[config.mk]
export PLATFORM = ihp-sg13g2
export DESIGN_NAME = muldiv_seq
export DESIGN_NICKNAME = d
export VERILOG_FILES = /design/src/rtl/muldiv_seq.sv
export SDC_FILE = /design/constraint.sdc
export NUM_CORES = 1
export LEC_CHECK = 0
export BUFFER_PORTS_ARGS = -buffer_cell sg13g2_buf_2
export CORE_MARGIN = 25
export CORE_UTILIZATION = 35
export CTS_CLUSTER_SIZE = 7
export DETAILED_ROUTE_END_ITERATION = 12
export PLACE_DENSITY = 0.55
export SYNTH_ARGS = -nofsm -noshare
export SYNTH_HDL_FRONTEND = slang
export SYNTH_SLANG_ARGS = --single-unit
export TNS_END_PERCENT = 1
[constraint.sdc]
create_clock -name clk -period 5.7 [get_ports clk]
set_input_delay 0.57 -clock clk [delete_from_list [all_inputs] [get_ports clk]]
set_output_delay 0.57 -clock clk [all_outputs]
set_load 0.01 [all_outputs]
[src/rtl/muldiv_seq.sv]
// Iterative RV32M multiply/divide unit: shift-add multiply, restoring divide, one bit per cycle.
// Define MULDIV_FAST_MUL_EN to compute multiplies in a single cycle with a full-width multiplier.
module muldiv_seq #(
  parameter int unsigned W  = 32,
  parameter int unsigned CW = 6
) (
  input  logic         clk,
  input  logic         rst,
  input  logic         req_valid,
  output logic         req_ready,
  input  logic [2:0]   fn,
  input  logic [W-1:0] x,
  input  logic [W-1:0] y,
  output logic         resp_valid,
  input  logic         resp_ready,
  output logic [W-1:0] out,
  output logic         zero
);

  localparam int unsigned AW = 2 * W;
  localparam logic [CW-1:0] CNT_INIT = CW'(W);
  localparam logic [W-1:0]  INT_MIN  = {1'b1, {(W-1){1'b0}}};

  typedef enum logic [1:0] {
    IDLE = 2'd0,
    CALC = 2'd1,
    DONE = 2'd2
  } state_e;

  state_e        state_q, state_d;
  logic [CW-1:0] cnt_q, cnt_d;
  logic [2:0]    fn_q, fn_d;
  logic [W-1:0]  a_q, a_d;
  logic [AW-1:0] acc_q, acc_d;
  logic          neg_q, neg_d;
  logic [W-1:0]  out_q, out_d;
  logic          zero_q, zero_d;
  logic          req_ready_q, req_ready_d;
  logic          resp_valid_q, resp_valid_d;

  // Operand conditioning at the accept edge
  logic         x_signed, y_signed, sx, sy;
  logic         is_div, div_zero, div_ovf;
  logic [W-1:0] x_mag, y_mag;

  assign is_div   = fn[2];
  assign x_signed = !(fn[0] && (fn != 3'd1));
  assign y_signed = x_signed && (fn != 3'd2);
  assign sx       = x_signed && x[W-1];
  assign sy       = y_signed && y[W-1];
  assign x_mag    = sx ? -x : x;
  assign y_mag    = sy ? -y : y;
  assign div_zero = is_div && (y == '0);
  assign div_ovf  = is_div && !fn[0] && (x == INT_MIN) && (y == '1);

`ifdef MULDIV_FAST_MUL_EN
  logic [AW-1:0] fast_prod;
  assign fast_prod = {{W{1'b0}}, x_mag} * {{W{1'b0}}, y_mag};
`endif

  // One iteration: acc holds {hi, lo}; multiply shifts right, divide shifts left
  logic [W:0]    mul_sum, rem_sh, rem_diff;
  logic [AW-1:0] acc_step;

  assign mul_sum  = {1'b0, acc_q[AW-1:W]} + {1'b0, a_q};
  assign rem_sh   = {acc_q[AW-1:W], acc_q[W-1]};
  assign rem_diff = rem_sh - {1'b0, a_q};

  always_comb begin
    acc_step = acc_q;
    if (fn_q[2]) begin
      acc_step = {(rem_diff[W] ? rem_sh[W-1:0] : rem_diff[W-1:0]), acc_q[W-2:0], ~rem_diff[W]};
    end else if (acc_q[0]) begin
      acc_step = {mul_sum, acc_q[W-1:1]};
    end else begin
      acc_step = {1'b0, acc_q[AW-1:1]};
    end
  end

  // Sign fix-up and result selection, used in the cycle that enters DONE
  logic [AW-1:0] acc_neg;
  logic [W-1:0]  hi_neg, res;

  always_comb begin
    acc_neg = neg_q ? -acc_q : acc_q;
    hi_neg  = neg_q ? -acc_q[AW-1:W] : acc_q[AW-1:W];
    if (fn_q[2] && fn_q[1]) begin
      res = hi_neg;
    end else if (!fn_q[2] && (fn_q[1:0] != 2'd0)) begin
      res = acc_neg[AW-1:W];
    end else begin
      res = acc_neg[W-1:0];
    end
  end

  // Next-state and datapath update
  always_comb begin
    state_d = state_q;
    cnt_d   = cnt_q;
    fn_d    = fn_q;
    a_d     = a_q;
    acc_d   = acc_q;
    neg_d   = neg_q;
    out_d   = out_q;
    zero_d  = zero_q;
    case (state_q)
      IDLE: begin
        if (req_valid) begin
          state_d = CALC;
          cnt_d   = CNT_INIT;
          fn_d    = fn;
          a_d     = is_div ? y_mag : x_mag;
          acc_d   = {{W{1'b0}}, (is_div ? x_mag : y_mag)};
          neg_d   = (is_div && fn[1]) ? sx : (sx ^ sy);
          // Special divides preload the final {rem, quot} and skip iteration
          if (div_zero) begin
            acc_d = {x, {W{1'b1}}};
            neg_d = 1'b0;
            cnt_d = '0;
          end else if (div_ovf) begin
            acc_d = {{W{1'b0}}, x};
            neg_d = 1'b0;
            cnt_d = '0;
          end
`ifdef MULDIV_FAST_MUL_EN
          else if (!is_div) begin
            acc_d = fast_prod;
            cnt_d = '0;
          end
`endif
        end
      end
      CALC: begin
        if (cnt_q != '0) begin
          acc_d = acc_step;
          cnt_d = cnt_q - CW'(1);
        end else begin
          out_d   = res;
          zero_d  = (res == '0);
          state_d = DONE;
        end
      end
      DONE: begin
        if (resp_ready) begin
          state_d = IDLE;
        end
      end
      default: state_d = IDLE;
    endcase
    req_ready_d  = (state_d == IDLE);
    resp_valid_d = (state_d == DONE);
  end

  always_ff @(posedge clk) begin
    if (rst) begin
      state_q      <= IDLE;
      cnt_q        <= '0;
      fn_q         <= '0;
      a_q          <= '0;
      acc_q        <= '0;
      neg_q        <= 1'b0;
      out_q        <= '0;
      zero_q       <= 1'b1;
      req_ready_q  <= 1'b1;
      resp_valid_q <= 1'b0;
    end else begin
      state_q      <= state_d;
      cnt_q        <= cnt_d;
      fn_q         <= fn_d;
      a_q          <= a_d;
      acc_q        <= acc_d;
      neg_q        <= neg_d;
      out_q        <= out_d;
      zero_q       <= zero_d;
      req_ready_q  <= req_ready_d;
      resp_valid_q <= resp_valid_d;
    end
  end

  assign req_ready  = req_ready_q;
  assign resp_valid = resp_valid_q;
  assign out        = out_q;
  assign zero       = zero_q;

endmodule
==> results.sh, run 1 <==
export IMPL_whs_path_depth=2
export IMPL_cp_depth=18
export IMPL_wl_per_cell_um=32.1
export IMPL_crit_buf_inv=2
export IMPL_busiest_layer="Metal2"
export IMPL_clock_root_buffer="buf_16"
export IMPL_grtUsageTotal_pct=9.70
export IMPL_cts_made_buffers=49
export IMPL_area_growth_synth_to_final_pct=12.0
export IMPL_layout_common_cells="nand2_1 (312), nor2_1 (271), o21ai_1 (249)"
export IMPL_wl_metal2_um=39300
export IMPL_ys_seq_elements=142
export IMPL_final_setup_skew_ns=0.0286
export IMPL_grt_antenna_before_repair=0
export IMPL_drive_gt1_share_pct=6.42
export IMPL_drcViolationCount=0
export IMPL_io_pins=106
export IMPL_std_cell_rows=74
export IMPL_violations="fanout limit"
export IMPL_start_util_pct=35.2
export IMPL_postSynthCellCount=2384
export IMPL_hold_worst_slack_ns=0.293
export IMPL_cp_cell_sequence="nor2b_1, o21ai_1, a21oi_1, a21oi_1, o21ai_1, nand3_1, nand4_1, nand2_1, a221oi_1, a21o_1, a21oi_1, nor3_1, buf_1, buf_1, nor3_1, xnor2_1, a221oi_1, o21ai_1"
export IMPL_grt_overflow_total=0
export IMPL_drt_wl_total_um=82900
export IMPL_viasPerCell=6.47
export IMPL_hold_violations=0
export IMPL_crit_path_end_kind="flip-flop"
export IMPL_syn_avg_cell_area_um2=11.6
export IMPL_port_buffers=105
export IMPL_leakagePower_nw=3080
export IMPL_die_height_um=331
export IMPL_cts_buffer_depth=3
export IMPL_diodes=0
export IMPL_rsz0062_at_grt="false"
export IMPL_slowest_delay_ns=0.43
export IMPL_final_area_um2=31000
export IMPL_clk_pin_slew_worst_paths_ns=0.02
export IMPL_cts_max_level=5
export IMPL_metal4_usage_pct=0.757
export IMPL_cp_arrival_ns=3.98
export IMPL_maxSlewHeadroom_pct=63.9
export IMPL_place_congestion=0.530
export IMPL_worst_r2r_path_depth=18
export IMPL_ys_seq_area_share_pct=25.1
export IMPL_setup_tns_ns=0
export IMPL_critPathMaxFanout=8
export IMPL_setup_violations_final=0
export IMPL_start_kind="flip-flop"
export IMPL_ys_warn_count=1
export IMPL_cpMaxStageDelayCell="nor3_1"
export IMPL_place_hpwl_um=68900
export IMPL_power_density_nw_per_um2=153
export IMPL_grt_pass1_vias=16500
export IMPL_grt_max_degree=17
export IMPL_drv_slew=0
export IMPL_layout_cells_non_filler=2584
export IMPL_dp_cells=2521
export IMPL_metal4WireLength_um=4670
export IMPL_period_share_pct=66.8
export IMPL_crit_type="flip-flop to flip-flop"
export IMPL_vias=16700
export IMPL_required_ns=5.87
export IMPL_synth_main_ff_cell="dfrbpq_1"
export IMPL_status="finished, violations left"
export IMPL_core_um2=78500
export IMPL_nets=2643
export IMPL_setup_slack_ns=1.89
export IMPL_synth_area_um2=27700
export IMPL_cts_setup_buffers=0
export IMPL_maxCapViolations=0
export IMPL_grt_pass1_wl_um=122000
export IMPL_taps=0
export IMPL_holdBufCountCts=0
export IMPL_drv_fanout=1
export IMPL_die_x_um=331
export IMPL_mostFrequentLayoutCell="nand2_1"
export IMPL_postRouteAntennaNets=0
export IMPL_detailedRoute_firstPassIterationCount=5
export IMPL_worstHoldPathType="flip-flop to flip-flop"
export IMPL_crit_family="compound AO/OA/AOI/OAI gates"
export IMPL_fin_crit_ns=3.81
export IMPL_ir_drop_uv=4200
export IMPL_place_ws_ns=1.64
export IMPL_grt_util_metal3_pct=16.3
export IMPL_cts_resized=0
export IMPL_dieArea_um2=110000
export IMPL_cts_tree="built"
export IMPL_yosysUniqueCellTypes=36
export IMPL_clock_fmax_ghz=0.262
export IMPL_placed_cell_area_um2=28700
export IMPL_cts_sinks=142
export IMPL_wl_metal3_um=38800
export IMPL_drt_initial_drc_count=1338
export IMPL_worstMarginPinSlew_ns=0.906
export IMPL_grt_use_metal2_pct=22.4
export IMPL_clock_latency_ns=0.32
[kinds of logic after synthesis]
logic type	count (synthesis)	synth area share, %
and+or+nand+nor	1003	30.7
AOI/OAI and AO/OA	625	22.3
buffers and inverters	401	10.5
xor gates and xnor gates	194	10.2
DFF	142	25.1
muxes	18	1.18
other	1	0.0262
[power by group]
part,switching [mW],internal [mW]
logic,0.908,0.494
registers,0.113,1.51
clock network,0.467,1.25
[layout make-up]
type | instances | area, um2
tie cells | 142 | 1030
flip-flops and latches | 142 | 6960
clock inverters | 14 | 76.2
inverters | 82 | 446
repair buffers | 315 | 2480
multi-input cells | 1840 | 17800
fillers | 5232 | 47500
clock buffers | 49 | 2220
[path summary, 6_finish.rpt]
path,start,endpoint,slack (ns)
worst max-delay path,acc_q[31]$_SDFFE_PP0P_,acc_q[44]$_SDFFE_PP0P_,1.89
worst min-delay path,out[22]$_SDFFE_PP0P_,out[22]$_SDFFE_PP0P_,0.29
worst max register to register,acc_q[31]$_SDFFE_PP0P_,acc_q[44]$_SDFFE_PP0P_,1.89
worst min register to register,out[22]$_SDFFE_PP0P_,out[22]$_SDFFE_PP0P_,0.29
[cell usage after synthesis (all sizes together) (48+ instances only)]
cell type | n | area (um2)
inv | 82 | 446
xor2 | 48 | 697
nor2 | 272 | 1980
nand2 | 313 | 2280
o21ai | 249 | 2260
nor3 | 89 | 815
a22oi | 54 | 586
buf | 319 | 2470
a21oi | 242 | 2200
a221oi | 57 | 827
dfrbpq | 142 | 6960
xnor2 | 146 | 2120
nand2b | 52 | 477
nand3 | 57 | 517
[layer usage]
layer	up-vias	part of all wire, %
Metal1	8355	-
Metal4	12	5.6
Metal2	7806	47
Metal5	-	0.16
Metal3	549	47
[stage by stage]
| step | util (%) | total power, mW |
|---|---|---|
| final | 39.5 | 4.75 |
| after global routing | 39.5 | 4.98 |
| after CTS | 39.5 | 4.74 |
| after detailed placement | 36.6 | 3.01 |
| after global placement | 36.6 | 3.00 |
| after floorplan | - | 2.61 |
[state kept, by name, summed over array words and instances, names as in the netlist]
name       count
a_q           32
acc_q         64
cnt_q          6
fn_q           3
neg_q          1
out           32
req_ready      1
state_q        2
zero           1
[worst register-to-register path: cells and delay by family, from the launching register on]
kind | cells | stage delay [ns]
compound gates | 9 | 1.46
xor+xnor | 1 | 0.11
buf+inv | 2 | 0.44
flops | 1 | 0.31
simple gates | 6 | 1.36
Note: power is estimated with default switching activity, not from simulation.
==> run 2, diff against run 1 <==
- PLACE_DENSITY: 0.55 -> 0.57
- clock period: 5.7 -> 3.2 ns (I/O delays scaled with it)
==> run 2 against run 1 <==
Maximum frequency is 24% higher; setup slack worse by 1.8 ns; critical path type unchanged; count of clock-buffer cells in the layout unchanged; final area up 2.7%; highest routed layer unchanged; first-iteration DRC count rose by 1.4%; the flow still finishes with violations (fanout limit).
==> results.sh, run 2 (synthesis gave the netlist of run 1 again) <==
export IMPL_nFillCells=5156
export IMPL_layout_cells_non_filler=2665
export IMPL_mostFrequentLayoutCell="nand2_1"
export IMPL_place_hpwl_um=70000
export IMPL_final_area_um2=31800
export IMPL_worstMarginPinSlew_ns=0.540
export IMPL_wl_metal3_um=38700
export IMPL_drt_wl_total_um=84000
export IMPL_clock_fmax_ghz=0.325
export IMPL_drcViolationCount=0
export IMPL_dieArea_um2=110000
export IMPL_drv_fanout=1
export IMPL_regMostFlops="acc_q"
export IMPL_crit_path_end_kind="flip-flop"
export IMPL_die_x_um=331
export IMPL_metal4WireLength_um=5730
export IMPL_grt_overflow_total=0
export IMPL_taps=0
export IMPL_place_ws_ns=0.0170
export IMPL_final_setup_skew_ns=0.0259
export IMPL_worstHoldPathType="input port to flip-flop"
export IMPL_period_share_pct=96.3
export IMPL_vias=17100
export IMPL_postRouteAntennaNets=0
export IMPL_cp_arrival_ns=3.26
export IMPL_die_height_um=331
export IMPL_grt_pass1_wl_um=123000
export IMPL_rsz0062_at_grt="true"
export IMPL_largest_register_ffs=64
export IMPL_clock_root_buffer="buf_16"
export IMPL_diodes=0
export IMPL_detailedRoute_firstPassIterationCount=5
export IMPL_placed_cell_area_um2=29400
export IMPL_fin_util_pct=40.5
export IMPL_cts_tree="built"
export IMPL_grtUsageTotal_pct=9.78
export IMPL_hold_violations=0
export IMPL_drive_gt1_share_pct=7.65
export IMPL_cts_sinks=142
export IMPL_fin_crit_ns=3.08
export IMPL_status="finished, violations left"
export IMPL_wl_metal2_um=39300
export IMPL_cts_buffer_depth=3
export IMPL_drt_initial_drc_count=1357
export IMPL_port_buffers=105
export IMPL_setup_violations_final=0
export IMPL_area_growth_synth_to_final_pct=15.0
export IMPL_grt_max_degree=17
export IMPL_place_congestion=0.508
export IMPL_finalPower_mw=8.64
export IMPL_maxCapViolations=0
export IMPL_cts_made_buffers=49
export IMPL_ir_drop_uv=6600
export IMPL_wl_per_cell_um=31.5
export IMPL_core_um2=78500
export IMPL_grt_antenna_before_repair=0
export IMPL_clk_pin_slew_worst_paths_ns=0.02
export IMPL_setup_tns_ns=0
export IMPL_critPathMaxFanout=7
export IMPL_clock_latency_ns=0.31
export IMPL_dp_cells=2593
export IMPL_power_density_nw_per_um2=271
export IMPL_viasPerCell=6.43
export IMPL_leakagePower_nw=3040
export IMPL_hold_worst_slack_ns=0.226
export IMPL_crit_type="flip-flop to flip-flop"
export IMPL_nets=2724
export IMPL_cts_max_level=5
export IMPL_setup_slack_ns=0.119
export IMPL_start_kind="flip-flop"
export IMPL_grt_pass1_vias=16600
export IMPL_drv_slew=0
export IMPL_io_pins=106
export IMPL_std_cell_rows=74
export IMPL_layout_common_cells="nand2_1 (312), nor2_1 (267), buf_1 (267)"
export IMPL_maxSlewHeadroom_pct=78.5
export IMPL_violations="fanout limit"
export IMPL_required_ns=3.38
export IMPL_start_util_pct=35.2
-- run 2: layout make-up --
| type | count | area [um2] | area share (%) |
|---|---|---|---|
| sequential | 142 | 6960 | 21.9 |
| inverter | 82 | 446 | 1.40 |
| timing repair buffer | 396 | 3220 | 10.1 |
| clock inverter | 14 | 76.2 | 0.239 |
| multi-input combinational | 1840 | 17900 | 56.2 |
| clock buffer | 49 | 2220 | 6.98 |
| tie | 142 | 1030 | 3.24 |
-- run 2: worst paths after layout --
kind                              start                   end  slack [ns]  cells past startpoint
setup / recovery  acc_q[7]$_SDFFE_PP0P_     zero$_SDFFE_PP1P_        0.12                     15
hold / removal                    fn[0]  fn_q[0]$_SDFFE_PP0P_        0.23                      3
hold reg to reg    out[10]$_SDFFE_PP0P_  out[10]$_SDFFE_PP0P_        0.29                      2
setup reg to reg  acc_q[7]$_SDFFE_PP0P_     zero$_SDFFE_PP1P_        0.12                     15
-- run 2: layer usage --
layer   part of all wire (%)  track usage [%]
Metal5                  0.24           0.0647
Metal3                    46             16.2
Metal2                    47             22.7
Metal4                   6.8            0.841
-- run 2: power by group --
group	switching (mW)	internal (mW)
clock network	0.843	2.23
registers	0.173	2.70
logic	1.71	0.988
total	2.73	5.91
-- run 2: what timing repair did --
action	CTS	global route
setup buffers	0	9
setup endpoints to repair	0	34
hold buffers	0	0
resized for setup	0	14
-- run 2: critical path, stage by stage, from the launching register on --
cell,delay (ns)
dfrbpq_1,0.23
nor2_1,0.14
nand4_1,0.23
nor4_1,0.23
and4_1,0.25
nand4_1,0.22
or2_1,0.22
or3_1,0.21
nand2_1,0.20
nor2_2,0.15
o21ai_1,0.13
nand3_1,0.13
o21ai_1,0.16
nand4_1,0.18
or4_1,0.23
o21ai_1,0.07
==> run 3, diff against run 2 <==
- CAP_MARGIN: unset -> 30
- PLACE_DENSITY: 0.57 -> 0.55
- clock period: 3.2 -> 4 ns (I/O delays scaled with it)
==> run 3 against run 2 <==
The run still ends with fanout limit unresolved; clock skew fell by 0.013 ns; power is 21% lower; count of clock-buffer cells in the layout stayed put; sequential power shrank 19%; setup slack gained 0.33 ns; die area did not move; maximum frequency down 13%; non-clock buffer count decreased by 67; global-route usage about the same; critical path type unchanged; critical endpoint unchanged; largest cell class unchanged.
==> results.sh, run 3 (synthesis gave the netlist of run 1 again) <==
export IMPL_status="finished, violations left"
export IMPL_violations="fanout limit"
export IMPL_detailedRoute_firstPassIterationCount=5
export IMPL_cts_sinks=142
export IMPL_place_congestion=0.524
export IMPL_cts_tree="built"
export IMPL_required_ns=4.17
export IMPL_path_common_cell="nand4_1"
export IMPL_drt_wl_total_um=84000
export IMPL_final_area_um2=31100
export IMPL_std_cell_rows=74
export IMPL_dieArea_um2=110000
export IMPL_fin_crit_ns=3.55
export IMPL_setup_tns_ns=0
export IMPL_layout_common_cells="nand2_1 (312), nor2_1 (271), o21ai_1 (249)"
export IMPL_crit_type="flip-flop to flip-flop"
export IMPL_start_kind="flip-flop"
export IMPL_metal4_usage_pct=0.891
export IMPL_setup_violations_final=0
export IMPL_slowest_delay_ns=0.33
export IMPL_grtUsageTotal_pct=9.79
export IMPL_grt_util_metal3_pct=16.4
export IMPL_core_um2=78500
export IMPL_holdBufCountCts=0
export IMPL_regMostFlops="acc_q"
export IMPL_hold_violations=0
export IMPL_nFillCells=5228
export IMPL_io_pins=106
export IMPL_fin_util_pct=39.6
export IMPL_place_hpwl_um=69300
export IMPL_whs_path_depth=2
export IMPL_wl_per_cell_um=32.3
export IMPL_placed_cell_area_um2=28800
export IMPL_die_x_um=331
export IMPL_clock_root_buffer="buf_16"
export IMPL_drv_slew=0
export IMPL_postRouteAntennaNets=0
export IMPL_critPathMaxFanout=7
export IMPL_busiest_layer="Metal2"
export IMPL_nets=2657
export IMPL_drv_fanout=1
export IMPL_maxSlewHeadroom_pct=76.6
export IMPL_die_height_um=331
export IMPL_cts_setup_buffers=0
export IMPL_cts_made_buffers=49
export IMPL_worst_r2r_path_depth=16
export IMPL_crit_path_end_kind="flip-flop"
export IMPL_rsz0062_at_grt="false"
export IMPL_power_density_nw_per_um2=220
export IMPL_grt_antenna_before_repair=0
export IMPL_cp_cell_sequence="nor3_1, nand4_1, nor4_1, and4_1, nand4_1, or2_1, or3_1, nand2_1, buf_1, a22oi_1, o21ai_1, nand2_1, nor3_1, nand4_1, or4_1, o21ai_1"
export IMPL_clk_pin_slew_worst_paths_ns=0.02
export IMPL_worstMarginPinSlew_ns=0.587
export IMPL_cts_max_level=5
export IMPL_drive_gt1_share_pct=6.54
export IMPL_area_growth_synth_to_final_pct=12.4
export IMPL_ir_drop_uv=6540
export IMPL_final_setup_skew_ns=0.0133
export IMPL_port_buffers=105
export IMPL_drcViolationCount=0
export IMPL_worstHoldPathType="flip-flop to flip-flop"
export IMPL_drt_initial_drc_count=1289
export IMPL_largest_register_ffs=64
export IMPL_grt_pass1_wl_um=124000
export IMPL_dp_cells=2535
export IMPL_vias=16900
export IMPL_cpMaxStageDelayCell="o21ai_1"
export IMPL_taps=0
export IMPL_diodes=0
export IMPL_clock_fmax_ghz=0.281
export IMPL_cts_buffer_depth=3
export IMPL_mostFrequentLayoutCell="nand2_1"
export IMPL_cts_resized=0
export IMPL_grt_overflow_total=0
export IMPL_viasPerCell=6.50
export IMPL_maxCapViolations=0
export IMPL_grt_pass1_vias=16500
export IMPL_cp_arrival_ns=3.72
export IMPL_leakagePower_nw=3060
export IMPL_grt_use_metal2_pct=22.5
export IMPL_period_share_pct=88.9
export IMPL_start_util_pct=35.2
export IMPL_clock_latency_ns=0.30
export IMPL_grt_max_degree=17
export IMPL_layout_cells_non_filler=2598
-- run 3: cell count changes in the layout (fill, tap and decap cells not counted), moves of 3 or more --
cell	delta
nor2_2	-4
buf_4	-3
nor2_1	+4
nor4_2	-4
buf_1	-47
buf_2	-12
nor4_1	+4
buf_8	-4
-- run 3: metrics by stage --
step	total power, mW	worst slack, ns	hold WS, ns
after floorplan	3.72	0.916	0.282
after global placement	4.31	0.605	0.285
after detailed placement	4.32	0.456	0.292
after CTS	6.81	0.626	0.266
after global routing	7.14	0.269	0.246
final	6.83	0.445	0.294
-- run 3: critical path: cells and delay by family, from the launching register on --
family / cells / cell delay [ns]
compound gates: 3 / 0.50
buf+inv: 1 / 0.21
flops: 1 / 0.26
simple gates: 12 / 2.45
-- run 3: worst paths after layout --
| kind | start | endpoint | slack, ns |
|---|---|---|---|
| min reg2reg | out[30]$_SDFFE_PP0P_ | out[30]$_SDFFE_PP0P_ | 0.29 |
| min | out[30]$_SDFFE_PP0P_ | out[30]$_SDFFE_PP0P_ | 0.29 |
| max reg2reg | acc_q[3]$_SDFFE_PP0P_ | zero$_SDFFE_PP1P_ | 0.45 |
| max | acc_q[3]$_SDFFE_PP0P_ | zero$_SDFFE_PP1P_ | 0.45 |
-- run 3: final cells by class --
cell class	count	area, um2	share of cell area [%]
multi-input combinational	1840	17800	57.2
inverter	82	446	1.43
clock inverter	14	76.2	0.245
timing repair buffer	329	2590	8.31
clock buffer	49	2220	7.14
sequential	142	6960	22.3
tie	142	1030	3.31
-- run 3: layer usage --
metal	routed length, um	vias to the layer above
Metal5	234	-
Metal4	5610	23
Metal3	39100	676
Metal2	39100	7803
Metal1	-	8381
-- run 3: where the power goes --
| part | internal (mW) | switching [mW] |
|---|---|---|
| clock | 1.78 | 0.693 |
| combinational | 0.717 | 1.32 |
| sequential | 2.16 | 0.160 |
